<file path="src/rtl/mult_share_arbiter_pkg.sv">
// Shared constants and types for the multu8 sharing arbiter.
package mult_share_pkg;

    localparam int unsigned DATA_W = 8;

    // Output buffer occupancy
    typedef enum logic {
        EMPTY = 1'b0,
        FULL  = 1'b1
    } buf_state_e;

    // Ceiling log2; returns 0 for v <= 1
    function automatic int unsigned clog2(input int unsigned v);
        int unsigned r;
        r = 0;
        for (int i = 0; i < 32; i++) begin
            if ((32'd1 << i) < v) begin
                r = i + 1;
            end
        end
        return r;
    endfunction

endpackage

</file>
<file path="src/rtl/mult_share_arbiter_rr_arbiter.sv">
// Round-robin arbiter with an optional burst lock.
// Build option: MULT_SHARE_LOCK_EN enables the lock logic; otherwise
// req_lock_i is ignored and the arbiter is pure round-robin.
module rr_arbiter
    import mult_share_pkg::*;
#(
    parameter int unsigned NUM_REQ  = 4,
    parameter int unsigned ID_W     = 2,
    parameter int unsigned LOCK_MAX = 4
) (
    input  logic                clk,
    input  logic                rst_n,
    input  logic [NUM_REQ-1:0]  req_valid_i,
    input  logic [NUM_REQ-1:0]  req_lock_i,
    input  logic                can_accept_i,
    output logic [NUM_REQ-1:0]  gnt_o,
    output logic [ID_W-1:0]     gnt_idx_o,
    output logic                gnt_vld_o
);

    logic [ID_W-1:0] ptr_q, ptr_d;
    logic [ID_W-1:0] rr_idx;
    logic            rr_found;
    logic [ID_W-1:0] sel_idx;
    logic            sel_found;

    // Circular priority search starting at the pointer
    always_comb begin
        int j;
        rr_found = 1'b0;
        rr_idx   = '0;
        j        = 0;
        for (int k = 0; k < int'(NUM_REQ); k++) begin
            j = int'(ptr_q) + k;
            if (j >= int'(NUM_REQ)) begin
                j = j - int'(NUM_REQ);
            end
            if (!rr_found && req_valid_i[ID_W'(j)]) begin
                rr_found = 1'b1;
                rr_idx   = ID_W'(j);
            end
        end
    end

`ifdef MULT_SHARE_LOCK_EN
    localparam int unsigned CNT_W = clog2(LOCK_MAX) + 1;

    logic             lock_vld_q, lock_vld_d;
    logic [ID_W-1:0]  owner_q, owner_d;
    logic [CNT_W-1:0] cnt_q, cnt_d;
    logic             lock_hold;

    // The owner keeps priority only while it still asks for the lock
    assign lock_hold = lock_vld_q & req_valid_i[owner_q] & req_lock_i[owner_q];

    // Locked owner overrides the round-robin winner
    always_comb begin
        if (lock_hold) begin
            sel_found = 1'b1;
            sel_idx   = owner_q;
        end else begin
            sel_found = rr_found;
            sel_idx   = rr_idx;
        end
    end

    // Lock bookkeeping: load on a locking grant, count down on locked grants,
    // release on exhaustion or when the owner lets go; stalls leave it alone
    always_comb begin
        lock_vld_d = lock_vld_q;
        owner_d    = owner_q;
        cnt_d      = cnt_q;
        if (gnt_vld_o) begin
            if (lock_hold) begin
                cnt_d      = cnt_q - CNT_W'(1);
                lock_vld_d = (cnt_q != CNT_W'(1));
            end else if (req_lock_i[sel_idx]) begin
                owner_d    = sel_idx;
                cnt_d      = CNT_W'(LOCK_MAX - 1);
                lock_vld_d = (LOCK_MAX > 1);
            end else begin
                lock_vld_d = 1'b0;
            end
        end else if (!lock_hold) begin
            lock_vld_d = 1'b0;
        end
    end

    // Lock state registers
    always_ff @(posedge clk or negedge rst_n) begin
        if (!rst_n) begin
            lock_vld_q <= 1'b0;
            owner_q    <= '0;
            cnt_q      <= '0;
        end else begin
            lock_vld_q <= lock_vld_d;
            owner_q    <= owner_d;
            cnt_q      <= cnt_d;
        end
    end
`else
    logic unused_lock;
    assign unused_lock = (^req_lock_i) ^ (LOCK_MAX != 0);

    // Pure round-robin selection
    always_comb begin
        sel_found = rr_found;
        sel_idx   = rr_idx;
    end
`endif

    // One-hot grant, only when the output buffer can take a result
    always_comb begin
        gnt_o     = '0;
        gnt_vld_o = sel_found & can_accept_i;
        gnt_idx_o = sel_idx;
        if (gnt_vld_o) begin
            gnt_o[sel_idx] = 1'b1;
        end
    end

    // Pointer moves past the winner on a grant, holds otherwise
    always_comb begin
        ptr_d = ptr_q;
        if (gnt_vld_o) begin
            if (sel_idx == ID_W'(NUM_REQ - 1)) begin
                ptr_d = '0;
            end else begin
                ptr_d = sel_idx + ID_W'(1);
            end
        end
    end

    // Pointer register
    always_ff @(posedge clk or negedge rst_n) begin
        if (!rst_n) begin
            ptr_q <= '0;
        end else begin
            ptr_q <= ptr_d;
        end
    end

endmodule

</file>
<file path="src/rtl/multu8.sv">
// 8-bit unsigned multiplier, product truncated to 8 bits.
module multu8 (
    input  logic [7:0] a,
    input  logic [7:0] b,
    output logic [7:0] out
);

    assign out = a * b;

endmodule

</file>
<file path="src/rtl/mult_share_arbiter.sv">
// Shares one multu8 among NUM_REQ valid/ready requesters and returns the
// product with the requester id through a one-entry output buffer.
// Build option: MULT_SHARE_LOCK_EN enables burst locking in rr_arbiter.
//
// Output buffer states:
//   state | meaning
//   EMPTY | no result held; any valid request can be accepted
//   FULL  | result held on rsp_*; accept only if it drains this cycle
module mult_share_arbiter
    import mult_share_pkg::*;
#(
    parameter int unsigned NUM_REQ  = 4,
    parameter int unsigned ID_W     = 2,
    parameter int unsigned LOCK_MAX = 4
) (
    input  logic                        clk,
    input  logic                        rst_n,
    input  logic [NUM_REQ-1:0]          req_valid,
    output logic [NUM_REQ-1:0]          req_ready,
    input  logic [NUM_REQ*DATA_W-1:0]   req_a,
    input  logic [NUM_REQ*DATA_W-1:0]   req_b,
    input  logic [NUM_REQ-1:0]          req_lock,
    output logic                        rsp_valid,
    input  logic                        rsp_ready,
    output logic [ID_W-1:0]             rsp_id,
    output logic [DATA_W-1:0]           rsp_data
);

    buf_state_e          state_q, state_d;
    logic                can_accept;
    logic [NUM_REQ-1:0]  gnt;
    logic [ID_W-1:0]     gnt_idx;
    logic                gnt_vld;
    logic [DATA_W-1:0]   mul_a, mul_b, mul_out;
    logic [DATA_W-1:0]   rsp_data_q, rsp_data_d;
    logic [ID_W-1:0]     rsp_id_q, rsp_id_d;

    rr_arbiter #(
        .NUM_REQ  (NUM_REQ),
        .ID_W     (ID_W),
        .LOCK_MAX (LOCK_MAX)
    ) u_arb (
        .clk          (clk),
        .rst_n        (rst_n),
        .req_valid_i  (req_valid),
        .req_lock_i   (req_lock),
        .can_accept_i (can_accept),
        .gnt_o        (gnt),
        .gnt_idx_o    (gnt_idx),
        .gnt_vld_o    (gnt_vld)
    );

    assign req_ready = gnt;

    // One-hot AND-OR mux of the granted operands
    always_comb begin
        mul_a = '0;
        mul_b = '0;
        for (int i = 0; i < int'(NUM_REQ); i++) begin
            if (gnt[i]) begin
                mul_a = mul_a | req_a[i*DATA_W +: DATA_W];
                mul_b = mul_b | req_b[i*DATA_W +: DATA_W];
            end
        end
    end

    multu8 u_mul (
        .a   (mul_a),
        .b   (mul_b),
        .out (mul_out)
    );

    // Buffer state register
    always_ff @(posedge clk or negedge rst_n) begin
        if (!rst_n) begin
            state_q <= EMPTY;
        end else begin
            state_q <= state_d;
        end
    end

    // Buffer next state; a grant while full overwrites the drained entry
    always_comb begin
        state_d = state_q;
        case (state_q)
            EMPTY: begin
                if (gnt_vld) begin
                    state_d = FULL;
                end
            end
            FULL: begin
                if (gnt_vld) begin
                    state_d = FULL;
                end else if (rsp_ready) begin
                    state_d = EMPTY;
                end
            end
            default: state_d = EMPTY;
        endcase
    end

    // Buffer outputs; rst_n gating keeps req_ready low while in reset
    always_comb begin
        rsp_valid  = (state_q == FULL);
        can_accept = rst_n & ((state_q == EMPTY) | rsp_ready);
    end

    // Result capture on the grant edge
    always_comb begin
        rsp_data_d = rsp_data_q;
        rsp_id_d   = rsp_id_q;
        if (gnt_vld) begin
            rsp_data_d = mul_out;
            rsp_id_d   = gnt_idx;
        end
    end

    // Result registers
    always_ff @(posedge clk or negedge rst_n) begin
        if (!rst_n) begin
            rsp_data_q <= '0;
            rsp_id_q   <= '0;
        end else begin
            rsp_data_q <= rsp_data_d;
            rsp_id_q   <= rsp_id_d;
        end
    end

    assign rsp_data = rsp_data_q;
    assign rsp_id   = rsp_id_q;

endmodule

</file>
<file path="config.mk">
export PLATFORM = asap7
export DESIGN_NAME = mult_share_arbiter
export DESIGN_NICKNAME = d
export VERILOG_FILES = /design/src/rtl/mult_share_arbiter_pkg.sv /design/src/rtl/mult_share_arbiter_rr_arbiter.sv /design/src/rtl/multu8.sv /design/src/rtl/mult_share_arbiter.sv
export SDC_FILE = /design/constraint.sdc
export NUM_CORES = 1
export LEC_CHECK = 0
export BUFFER_PORTS_ARGS = -buffer_cell BUFx2_ASAP7_75t_R
export CORE_UTILIZATION = 51
export CORNER = BC
export CTS_CLUSTER_DIAMETER = 15
export DETAILED_ROUTE_END_ITERATION = 6
export PLACE_DENSITY = 0.88
export SLEW_MARGIN = 20
export SYNTH_ARGS = -nofsm -noshare
export SYNTH_HDL_FRONTEND = slang
export SYNTH_HIERARCHICAL = 1
export SYNTH_MINIMUM_KEEP_SIZE = 0
export SYNTH_SLANG_ARGS = --single-unit
</file>
<file path="constraint.sdc">
# times in ps, capacitances in fF
create_clock -name clk -period 690 [get_ports clk]
set_clock_uncertainty 5 [all_clocks]
set_input_delay 138 -clock clk [delete_from_list [all_inputs] [get_ports clk]]
set_output_delay 138 -clock clk [all_outputs]
set_load 1 [all_outputs]
</file>
Word level (Yosys, flattened, before mapping)
Cells that the tools add are included.

Flip-flop bits (word level): 13. Word-level logic and storage cells: 81.

$add $sub $neg: 8. $mul: 1. $lt $le $gt $ge: 10. Equal/unequal tests: 1. Multiplexer cells: 40. Bitwise logic cells: 10. Reduce and logical (&&, ||, !) cells: 7.

Operator list (number): $mux W8 (8); $or A8 B8 Y8 (6); $mux W2 (9); $lt A2 B4 Y1 const B (4); $mux W1 (16); $ge A3 B3 Y1 const B (3); $bmux W1 S2 (4); $mul A8 B8 Y8 (1); $sub A2 B1 Y2 const B (4); $add A2 B2 Y3 const B (2); $logic_and A1 B1 Y1 (4); $mux W4 (1); $add A2 B1 Y3 const B (1); $ge A2 B3 Y1 const B (1); $logic_not A1 Y1 (3); $lt A2 B3 Y1 const B (1); $add A2 B1 Y2 const B (1); $and A1 B1 Y1 (2); $demux W1 S2 (1); $eq A2 B2 Y1 const B (1); $ge A2 B1 Y1 const B (1); $pmux W1 S2 (1); $not A1 Y1 (1); $or A1 B1 Y1 (1).

Depth between registers and ports, before layout
Gate-level depths: netlist of the first run.

Word-level depth: 28. Mapped depth: 27.

By module
The synthesis of the first run kept the hierarchy.

Modules (own cells, without submodules): multu8 (instances 1, cells an instance 109, area each 13.370 sq um, seq. area each 0.000 sq um); mult_share_arbiter (instances 1, cells an instance 84, area each 11.839 sq um, seq. area each 4.170 sq um); rr_arbiter (instances 1, cells an instance 33, area each 3.630 sq um, seq. area each 0.758 sq um).

Worst setup path before layout of the first run
OpenSTA, ideal clock, no wires.

Path kind: in2reg. Start: in req_valid[0]. End: reg rsp_data_q[7] (netlist: rsp_data[7]). Data arrival time: 617.0 ps. Data required time: 670.3 ps. Slack: 53.3 ps. Stages on the path: 24. Cell sequence: INVx1 -> OR3x1 -> OA211x2 -> BUFx6f -> OR3x1 -> INVx1 -> BUFx6f -> AO22x1 -> AO221x1 -> BUFx3 -> AND4x1 -> FAx1 -> XOR2x2 -> FAx1 -> INVx1 -> FAx1 -> INVx1 -> MAJx2 -> MAJx2 -> XNOR2x1 -> XNOR2x2 -> XNOR2x1 -> AND2x2 -> AO21x1.

Cells in the longest elaborated chain, start to end: 26. Elaborated cells on any way between the ends: 48. Those cells by class: mul (1); order compare (2); mux (31); bitwise (7); reduce/logical (7).

Ends and longest elaborated chain: start: declaration (RTL line mult_share_arbiter.sv:18) `input logic [NUM_REQ-1:0] req_valid,`; $bmux W1 S2 (RTL line mult_share_arbiter_rr_arbiter.sv:38) `if (!rr_found && req_valid_i[ID_W'(j)]) begin`; $mux W1 (not written as such) (2 in a row) (RTL line mult_share_arbiter_rr_arbiter.sv:38); $mux W1 (RTL line mult_share_arbiter_rr_arbiter.sv:38); $logic_not A1 Y1 (RTL line mult_share_arbiter_rr_arbiter.sv:38); $logic_and A1 B1 Y1 (RTL line mult_share_arbiter_rr_arbiter.sv:38); $mux W1 (RTL line mult_share_arbiter_rr_arbiter.sv:38); $logic_not A1 Y1 (RTL line mult_share_arbiter_rr_arbiter.sv:38); $logic_and A1 B1 Y1 (RTL line mult_share_arbiter_rr_arbiter.sv:38); [... 4 more ...]; named net gnt_idx[0] (RTL line mult_share_arbiter.sv:32) `logic [ID_W-1:0] gnt_idx;`; [... 5 more ...]; named net req_ready[0] (RTL line mult_share_arbiter.sv:19) `output logic [NUM_REQ-1:0] req_ready,`; [... 2 more ...]; $mux W8 * (RTL line mult_share_arbiter.sv:60) `if (gnt[i]) begin`; $or A8 B8 Y8 (RTL line mult_share_arbiter.sv:61) `mul_a = mul_a | req_a[i*DATA_W +: DATA_W];`; $mux W8 * (RTL line mult_share_arbiter.sv:60); $or A8 B8 Y8 (RTL line mult_share_arbiter.sv:61); $mux W8 * (RTL line mult_share_arbiter.sv:60); named net mul_a[0] (RTL line mult_share_arbiter.sv:34) `logic [DATA_W-1:0] mul_a, mul_b, mul_out;`; $mul A8 B8 Y8 * (RTL line multu8.sv:8) `assign out = a * b;`; named net mul_out[7] (RTL line mult_share_arbiter.sv:34); end signal: assignment (RTL line mult_share_arbiter.sv:124) `rsp_data_q <= rsp_data_d;`; end: declaration (RTL line mult_share_arbiter.sv:35) `logic [DATA_W-1:0] rsp_data_q, rsp_data_d;`.

Mark *: on every way through the listed nets, which the timed path passes. The rest lies on a longest branch. The select of a mux whose other input is x is not followed. A chain may end at the register's enable or synchronous reset.

Worst setup path in the final report of the first run
Start: in req_valid[0]. End: reg rsp_data_q[7] (netlist: rsp_data[7]).

Cells in the longest elaborated chain, start to end: 26. Elaborated cells on any way between the ends: 48. Those cells by class: mul (1); order compare (2); mux (31); bitwise (7); reduce/logical (7).

Ends and longest elaborated chain (RTL line): $bmux W1 S2 (mult_share_arbiter_rr_arbiter.sv:38); $mux W1 (not written as such) (2 in a row) (mult_share_arbiter_rr_arbiter.sv:38); $mux W1 (mult_share_arbiter_rr_arbiter.sv:38); $logic_not A1 Y1 (mult_share_arbiter_rr_arbiter.sv:38); $logic_and A1 B1 Y1 (mult_share_arbiter_rr_arbiter.sv:38); $mux W1 (mult_share_arbiter_rr_arbiter.sv:38); $logic_not A1 Y1 (mult_share_arbiter_rr_arbiter.sv:38); $logic_and A1 B1 Y1 (mult_share_arbiter_rr_arbiter.sv:38); [... 4 more ...]; named net gnt_idx[0] (mult_share_arbiter.sv:32); [... 7 more ...]; $mux W8 (mult_share_arbiter.sv:60); $or A8 B8 Y8 (mult_share_arbiter.sv:61); $mux W8 (mult_share_arbiter.sv:60); $or A8 B8 Y8 (mult_share_arbiter.sv:61); $mux W8 * (mult_share_arbiter.sv:60); named net mul_a[1] (mult_share_arbiter.sv:34); $mul A8 B8 Y8 * (multu8.sv:8); named net mul_out[7] (mult_share_arbiter.sv:34).

Marks and branches as above.

==> impl_metrics.tcl, run 1 <==
set metrics [dict create \
    timing.hold.ws_ps 36.0 \
    final_util_pct 67.0 \
    ys_warn_count 34 \
    drv_cap 0 \
    wl_m3_um 267 \
    cts_root_buf "BUFx2" \
    path_clk_slew_ps 18 \
    cts_hold_buffers 0 \
    dp_cells 369 \
    relSlewSlack_pct 79.1 \
    syn2layout_area_growth_pct 26.3 \
    hold_viol 0 \
    synth_cell_types 32 \
    seq_area_frac_synth_pct 17.1 \
    clk_latency_ps 31 \
    p_per_area_nw_per_um2 5530 \
    rsz0062_at_grt "false" \
    tritoncts "built" \
    drv_slew 0 \
    yosysTopAreaCell "DFFASRHQNx1" \
    status "complete, no violations" \
    yosys-top-cells-area "DFFASRHQNx1, AND2x2, XNOR2x2" \
    finalCritPeriodShare_pct 91.3 \
    cts_made_buffers 3 \
    m2_length_um 178 \
    gp_congestion 0.511 \
    setup_viol 0 \
    cts_setup_buffers 0 \
    synth_top_area_share_pct 17.1 \
    vias 2334 \
    synthTopCellsByCount "AND2x2, INVx1, AO22x1" \
    drc 0 \
    n_fill_cell 290 \
    vdd_drop_max_mv 1.10 \
    diodes 0 \
    drt_iter0_drc 83 \
    layout-drive-gt1-share_pct 53.6 \
    routed_wl_um 586 \
    grt_max_degree 19 \
    hp-class "reg -> reg" \
    post-route-min-period_ps 630 \
    startpoint_type "input port" \
    finalNetCount 406 \
    io_buffers 85 \
    wl_m4_um 87 \
    ant_nets 0 \
    syn-cell-area_um2 28.8 \
    clkSinkCount 13 \
    grt.total_usage_pct 8.24 \
    setup-tns-final_ps 0 \
    grt_pass1_vias 2327 \
    synthArstFlopShare_pct 100 \
    critPathArrivalTime_ps 643 \
    post_synth.cell_area_avg_um2 0.128 \
    routed_via_density 6.26 \
    clk_path_buf_depth 2 \
    stdcell_count 373 \
    wl_per_cell_um 1.57 \
    top_layer_used "M5" \
    critPathCaptureType "flip-flop" \
    r2r_slack_ps 120 \
    netlist_instances 226 \
    grt_overflow_total 0 \
    synth.most_common_cell "AND2x2" \
    path_max_fanout 17 \
    start_util_pct 53.1 \
    worst_pin_slew_ps 66.8 \
    fmax_mhz 1590 \
    dieArea_um2 90.6 \
    cts_resized 0 \
    placementRows 27 \
    die_h_um 9.52 \
    dp_hpwl_um 513 \
    ios 90 \
    p_leak_nw 22.6 \
    synth_ff_type "DFFASRHQNx1" \
    htreeDepth 1 \
    firstDrtPassIters 5 \
    die_w_um 9.52 \
    core_area_um2 54.3 \
    grt_pass1_wl_um 986 \
    ys_ff_latch 13 \
    path_class "in -> reg" \
    required_ps 703 \
]
[worst paths after layout]
path                                       startpoint                 endpoint  depth (start not counted)
hold reg to reg                   rsp_valid$_DFF_PN0_      rsp_valid$_DFF_PN0_                          1
hold / removal                    rsp_valid$_DFF_PN0_      rsp_valid$_DFF_PN0_                          1
setup / recovery                         req_valid[0]  rsp_data[7]$_DFFE_PN0P_                         22
min in group asynchronous                       rst_n      rsp_valid$_DFF_PN0_                          2
setup reg to reg           u_arb/ptr_q[1]$_DFFE_PN0P_  rsp_data[7]$_DFFE_PN0P_                         20
max in group asynchronous                       rst_n  rsp_data[3]$_DFFE_PN0P_                          2
[cell families (layout without fill, tap and decap cells)]
family / after synthesis / count (layout) / synth area share, %
and+or+nand+nor: 71 / 71 / 22.3
buffers and inverters: 40 / 122 / 9.25
other: 2 / 13 / 0.303
AOI/OAI and AO/OA: 55 / 55 / 24.1
adders and majority gates: 14 / 14 / 9.15
xor gates and xnor gates: 31 / 31 / 17.8
DFF: 13 / 13 / 17.1
[final cells by class]
class,count,area (um^2),area share [%]
sequential,13,4.93,13.5
multi-input combinational,171,21.2,58.1
clock buffer,4,0.292,0.801
inverter,28,1.27,3.48
tie,13,0.569,1.56
tap,54,1.57,4.32
timing repair buffer,90,6.63,18.2
[worst max-delay path: stages]
cell	delay, ps
BUFx2	14
INVx1	9
OR3x1	21
OA211x2	34
OR3x1	23
INVx1	28
AO22x1	24
AO221x1	29
AND4x1	32
FAx1	44
XOR2x2	33
FAx1	39
INVx1	12
FAx1	28
INVx1	10
MAJx2	21
MAJx2	21
XNOR2x1	15
XNOR2x2	22
XNOR2x1	16
AND2x2	16
AO21x1	11
[layout by cell type (no fill, tap or decap), types with 12 or more instances in the layout]
master	netlist	final
DFFASRHQNx1	13	13
INVx1	25	25
BUFx2	2	89
AND2x2	39	39
NAND2x1	15	15
XNOR2x2	15	15
AO21x1	12	12
AO221x1	14	14
AO22x1	16	16
TIEHIx1	2	13
[power by group]
| part | internal (mW) | switching, mW | total, mW | leakage [nW] |
|---|---|---|---|---|
| combinational | 0.0754 | 0.0674 | 0.143 | 20.9 |
| clock | 0.00771 | 0.00960 | 0.0173 | 0.174 |
| sequential | 0.0357 | 0.00576 | 0.0415 | 1.44 |
[sequential cells by signal, indices dropped and copies added, names as in the netlist]
| signal | cells |
|---|---|
| rsp_data | 8 |
| rsp_id | 2 |
| rsp_valid | 1 |
| u_arb/ptr_q | 2 |
[stage by stage]
step	total power [mW]	worst slack, ps	cell area, um^2
after global routing	0.210	36.4	36.4
after detailed placement	0.186	27.2	36.1
final	0.202	59.9	36.4
after CTS	0.202	59.7	36.4
after global placement	0.184	33.8	36.1
after floorplan	0.168	53.3	29.3
[layer usage]
layer	global-route usage [%]	vias up
M1	-	895
M2	16.3	1189
M3	15.9	200
M4	5.01	50
M5	3.36	0
M6	0	0
M7	0	-
(Power assumes the default switching activity.)
==> run 2: changes to the inputs <==
--- a/config.mk
+++ b/config.mk
@@ -6,11 +6,13 @@
 export NUM_CORES = 1
 export LEC_CHECK = 0
 export BUFFER_PORTS_ARGS = -buffer_cell BUFx2_ASAP7_75t_R
-export CORE_UTILIZATION = 51
+export CELL_PAD_IN_SITES_DETAIL_PLACEMENT = 0
+export CELL_PAD_IN_SITES_GLOBAL_PLACEMENT = 1
+export CORE_UTILIZATION = 38
 export CORNER = BC
 export CTS_CLUSTER_DIAMETER = 15
 export DETAILED_ROUTE_END_ITERATION = 6
-export PLACE_DENSITY = 0.88
+export PLACE_DENSITY = 0.87
 export SLEW_MARGIN = 20
 export SYNTH_ARGS = -nofsm -noshare
 export SYNTH_HDL_FRONTEND = slang
==> run 2 against run 1 <==
  * Cell count up 2.1%
  * Via count shrank 3.7%
  * Fmax is the same
  * Critical path depth unchanged
  * Clock-buffer cell count unchanged
  * Worst hold slack better by 0.32 ps
  * Global-route usage fell by 1.8 points
  * Total power shrank 0.41%
  * Critical path type unchanged
  * Largest power group unchanged
==> impl_metrics.tcl, run 2 (synthesis results as in run 1) <==
set metrics [dict create \
    critPathSlowestCell "FAx1" \
    path_max_fanout 17 \
    placementRows 31 \
    grt_pass1_vias 2342 \
    path_class "in -> reg" \
    worst_pin_slew_ps 66.5 \
    drv_slew 0 \
    crit_top_cell "INVx1" \
    cts_hold_buffers 0 \
    drt_iter0_drc 34 \
    largest_reg_flops 8 \
    rsz0062_at_grt "false" \
    mostFrequentLayoutCells "BUFx2, AND2x2, INVx1, AO22x1" \
    n_fill_cell 401 \
    core_area_um2 72.3 \
    clk_path_buf_depth 2 \
    required_ps 702 \
    pwr-share-seq_pct 20.7 \
    seq_area_um2 4.93 \
    switching_share_pct 40.8 \
    holdPathStages 1 \
    start_util_pct 39.9 \
    timing.hold.ws_ps 36.3 \
    gp_congestion 0.553 \
    syn2layout_area_growth_pct 27.1 \
    diodes 0 \
    post-route-min-period_ps 630 \
    io_buffers 85 \
    final_util_pct 50.7 \
    clkSinkCount 13 \
    internal-power_mw 0.119 \
    dp_hpwl_um 514 \
    cts_made_buffers 3 \
    layout_commonest_cell "BUFx2" \
    clk_latency_ps 31 \
    hold_viol 0 \
    cts_resized 0 \
    ios 90 \
    critPathCaptureType "flip-flop" \
    cts_setup_buffers 0 \
    hp-class "reg -> reg" \
    finalCritPeriodShare_pct 91.3 \
    ant_nets 0 \
    firstDrtPassIters 4 \
    grt.total_usage_pct 6.43 \
    min_from "rsp_valid$_DFF_PN0_" \
    drv_cap 0 \
    relSlewSlack_pct 79.2 \
    crit_chain "BUFx2 > INVx1 > OR3x1 > OA211x2 > OR3x1 > INVx1 > AO22x1 > AO221x1 > AND4x1 > FAx1 > XOR2x2 > FAx1 > INVx1 > FAx1 > INVx1 > MAJx2 > MAJx2 > XNOR2x1 > XNOR2x2 > XNOR2x1 > AND2x2 > AO21x1" \
    finalNetCount 406 \
    die_w_um 10.7 \
    drc 0 \
    fmax_mhz 1590 \
    crit_buf_inv 5 \
    layout-drive-gt1-share_pct 53.6 \
    path_clk_slew_ps 18 \
    grt_max_degree 19 \
    clock_power_share_pct 8.3 \
    routed_wl_um 573 \
    worst_r2r_startpoint "u_arb/ptr_q[1]$_DFFE_PN0P_" \
    dieArea_um2 115 \
    die_h_um 10.7 \
    grt_pass1_wl_um 980 \
    finalInstanceArea_um2 36.7 \
    vdd_drop_max_mv 1.32 \
    placed_area_um2 36.4 \
    power.switching_mw 0.0819 \
    status "complete, no violations" \
    startpoint_type "input port" \
    grt_overflow_total 0 \
    tritoncts "built" \
    holdPathEnd "rsp_valid$_DFF_PN0_" \
    wl_per_cell_um 1.50 \
    r2r_end "rsp_data[7]$_DFFE_PN0P_" \
    critPathArrivalTime_ps 642 \
    setup_viol 0 \
    p_leak_nw 22.6 \
    p_comb_share_pct 71.0 \
    crit_family "adder cells" \
    multi_input_area_um2 21.2 \
    p_per_area_nw_per_um2 5480 \
    setup-tns-final_ps 0 \
    cts_root_buf "BUFx2" \
    r2r_cells 20 \
    htreeDepth 1 \
    routed_via_density 5.90 \
    crit_path_max_incr_delay_ps 43 \
    r2r_slack_ps 119 \
    vias 2248 \
]
-- run 2: layout make-up --
type | instances | share of cell area (%)
Multi-Input combinational cell | 171 | 57.7
Timing Repair Buffer | 90 | 18.1
Sequential cell | 13 | 13.4
Tap cell | 62 | 4.93
Inverter | 28 | 3.46
Tie cell | 13 | 1.55
Clock buffer | 4 | 0.796
-- run 2: worst max path at each step --
stage	start	to	slack, ps	depth (start not counted)
6_report	req_valid[0]	rsp_data[7]$_DFFE_PN0P_	60	22
4_1_cts	req_valid[0]	rsp_data[7]$_DFFE_PN0P_	58	22
5_1_grt	req_valid[0]	rsp_data[7]$_DFFE_PN0P_	39	22
3_5_place_dp	req_valid[0]	rsp_data[7]$_DFFE_PN0P_	26	22
2_1_floorplan	req_valid[0]	rsp_data[7]$_DFFE_PN0P_	53	24
3_3_place_gp	req_valid[0]	rsp_data[7]$_DFFE_PN0P_	30	22
-- run 2: power by group through the flow --
stage                     combinational [mW]  clock [mW]  sequential, mW
final                                  0.142      0.0167          0.0416
after global routing                   0.150      0.0178          0.0421
after CTS                              0.144      0.0169          0.0416
after detailed placement               0.144           0          0.0422
after global placement                 0.143           0          0.0421
after floorplan                        0.128           0          0.0397
-- run 2: stage by stage --
stage / setup slack, ps / instances / power (mW)
floorplan: 53.3 / 237 / 0.168
global placement: 29.6 / 377 / 0.185
detailed placement: 25.9 / 377 / 0.186
CTS: 58.0 / 381 / 0.202
global route: 38.7 / 381 / 0.210
finish: 59.9 / 381 / 0.201
-- run 2: routing by layer --
metal	global-route usage, %	routed length, um	vias to the layer above
M1	-	-	894
M2	13.1	197	1157
M3	12.2	253	146
M4	3.71	75	51
M5	2.51	47	0
M6	0	0	0
M7	0	0	-
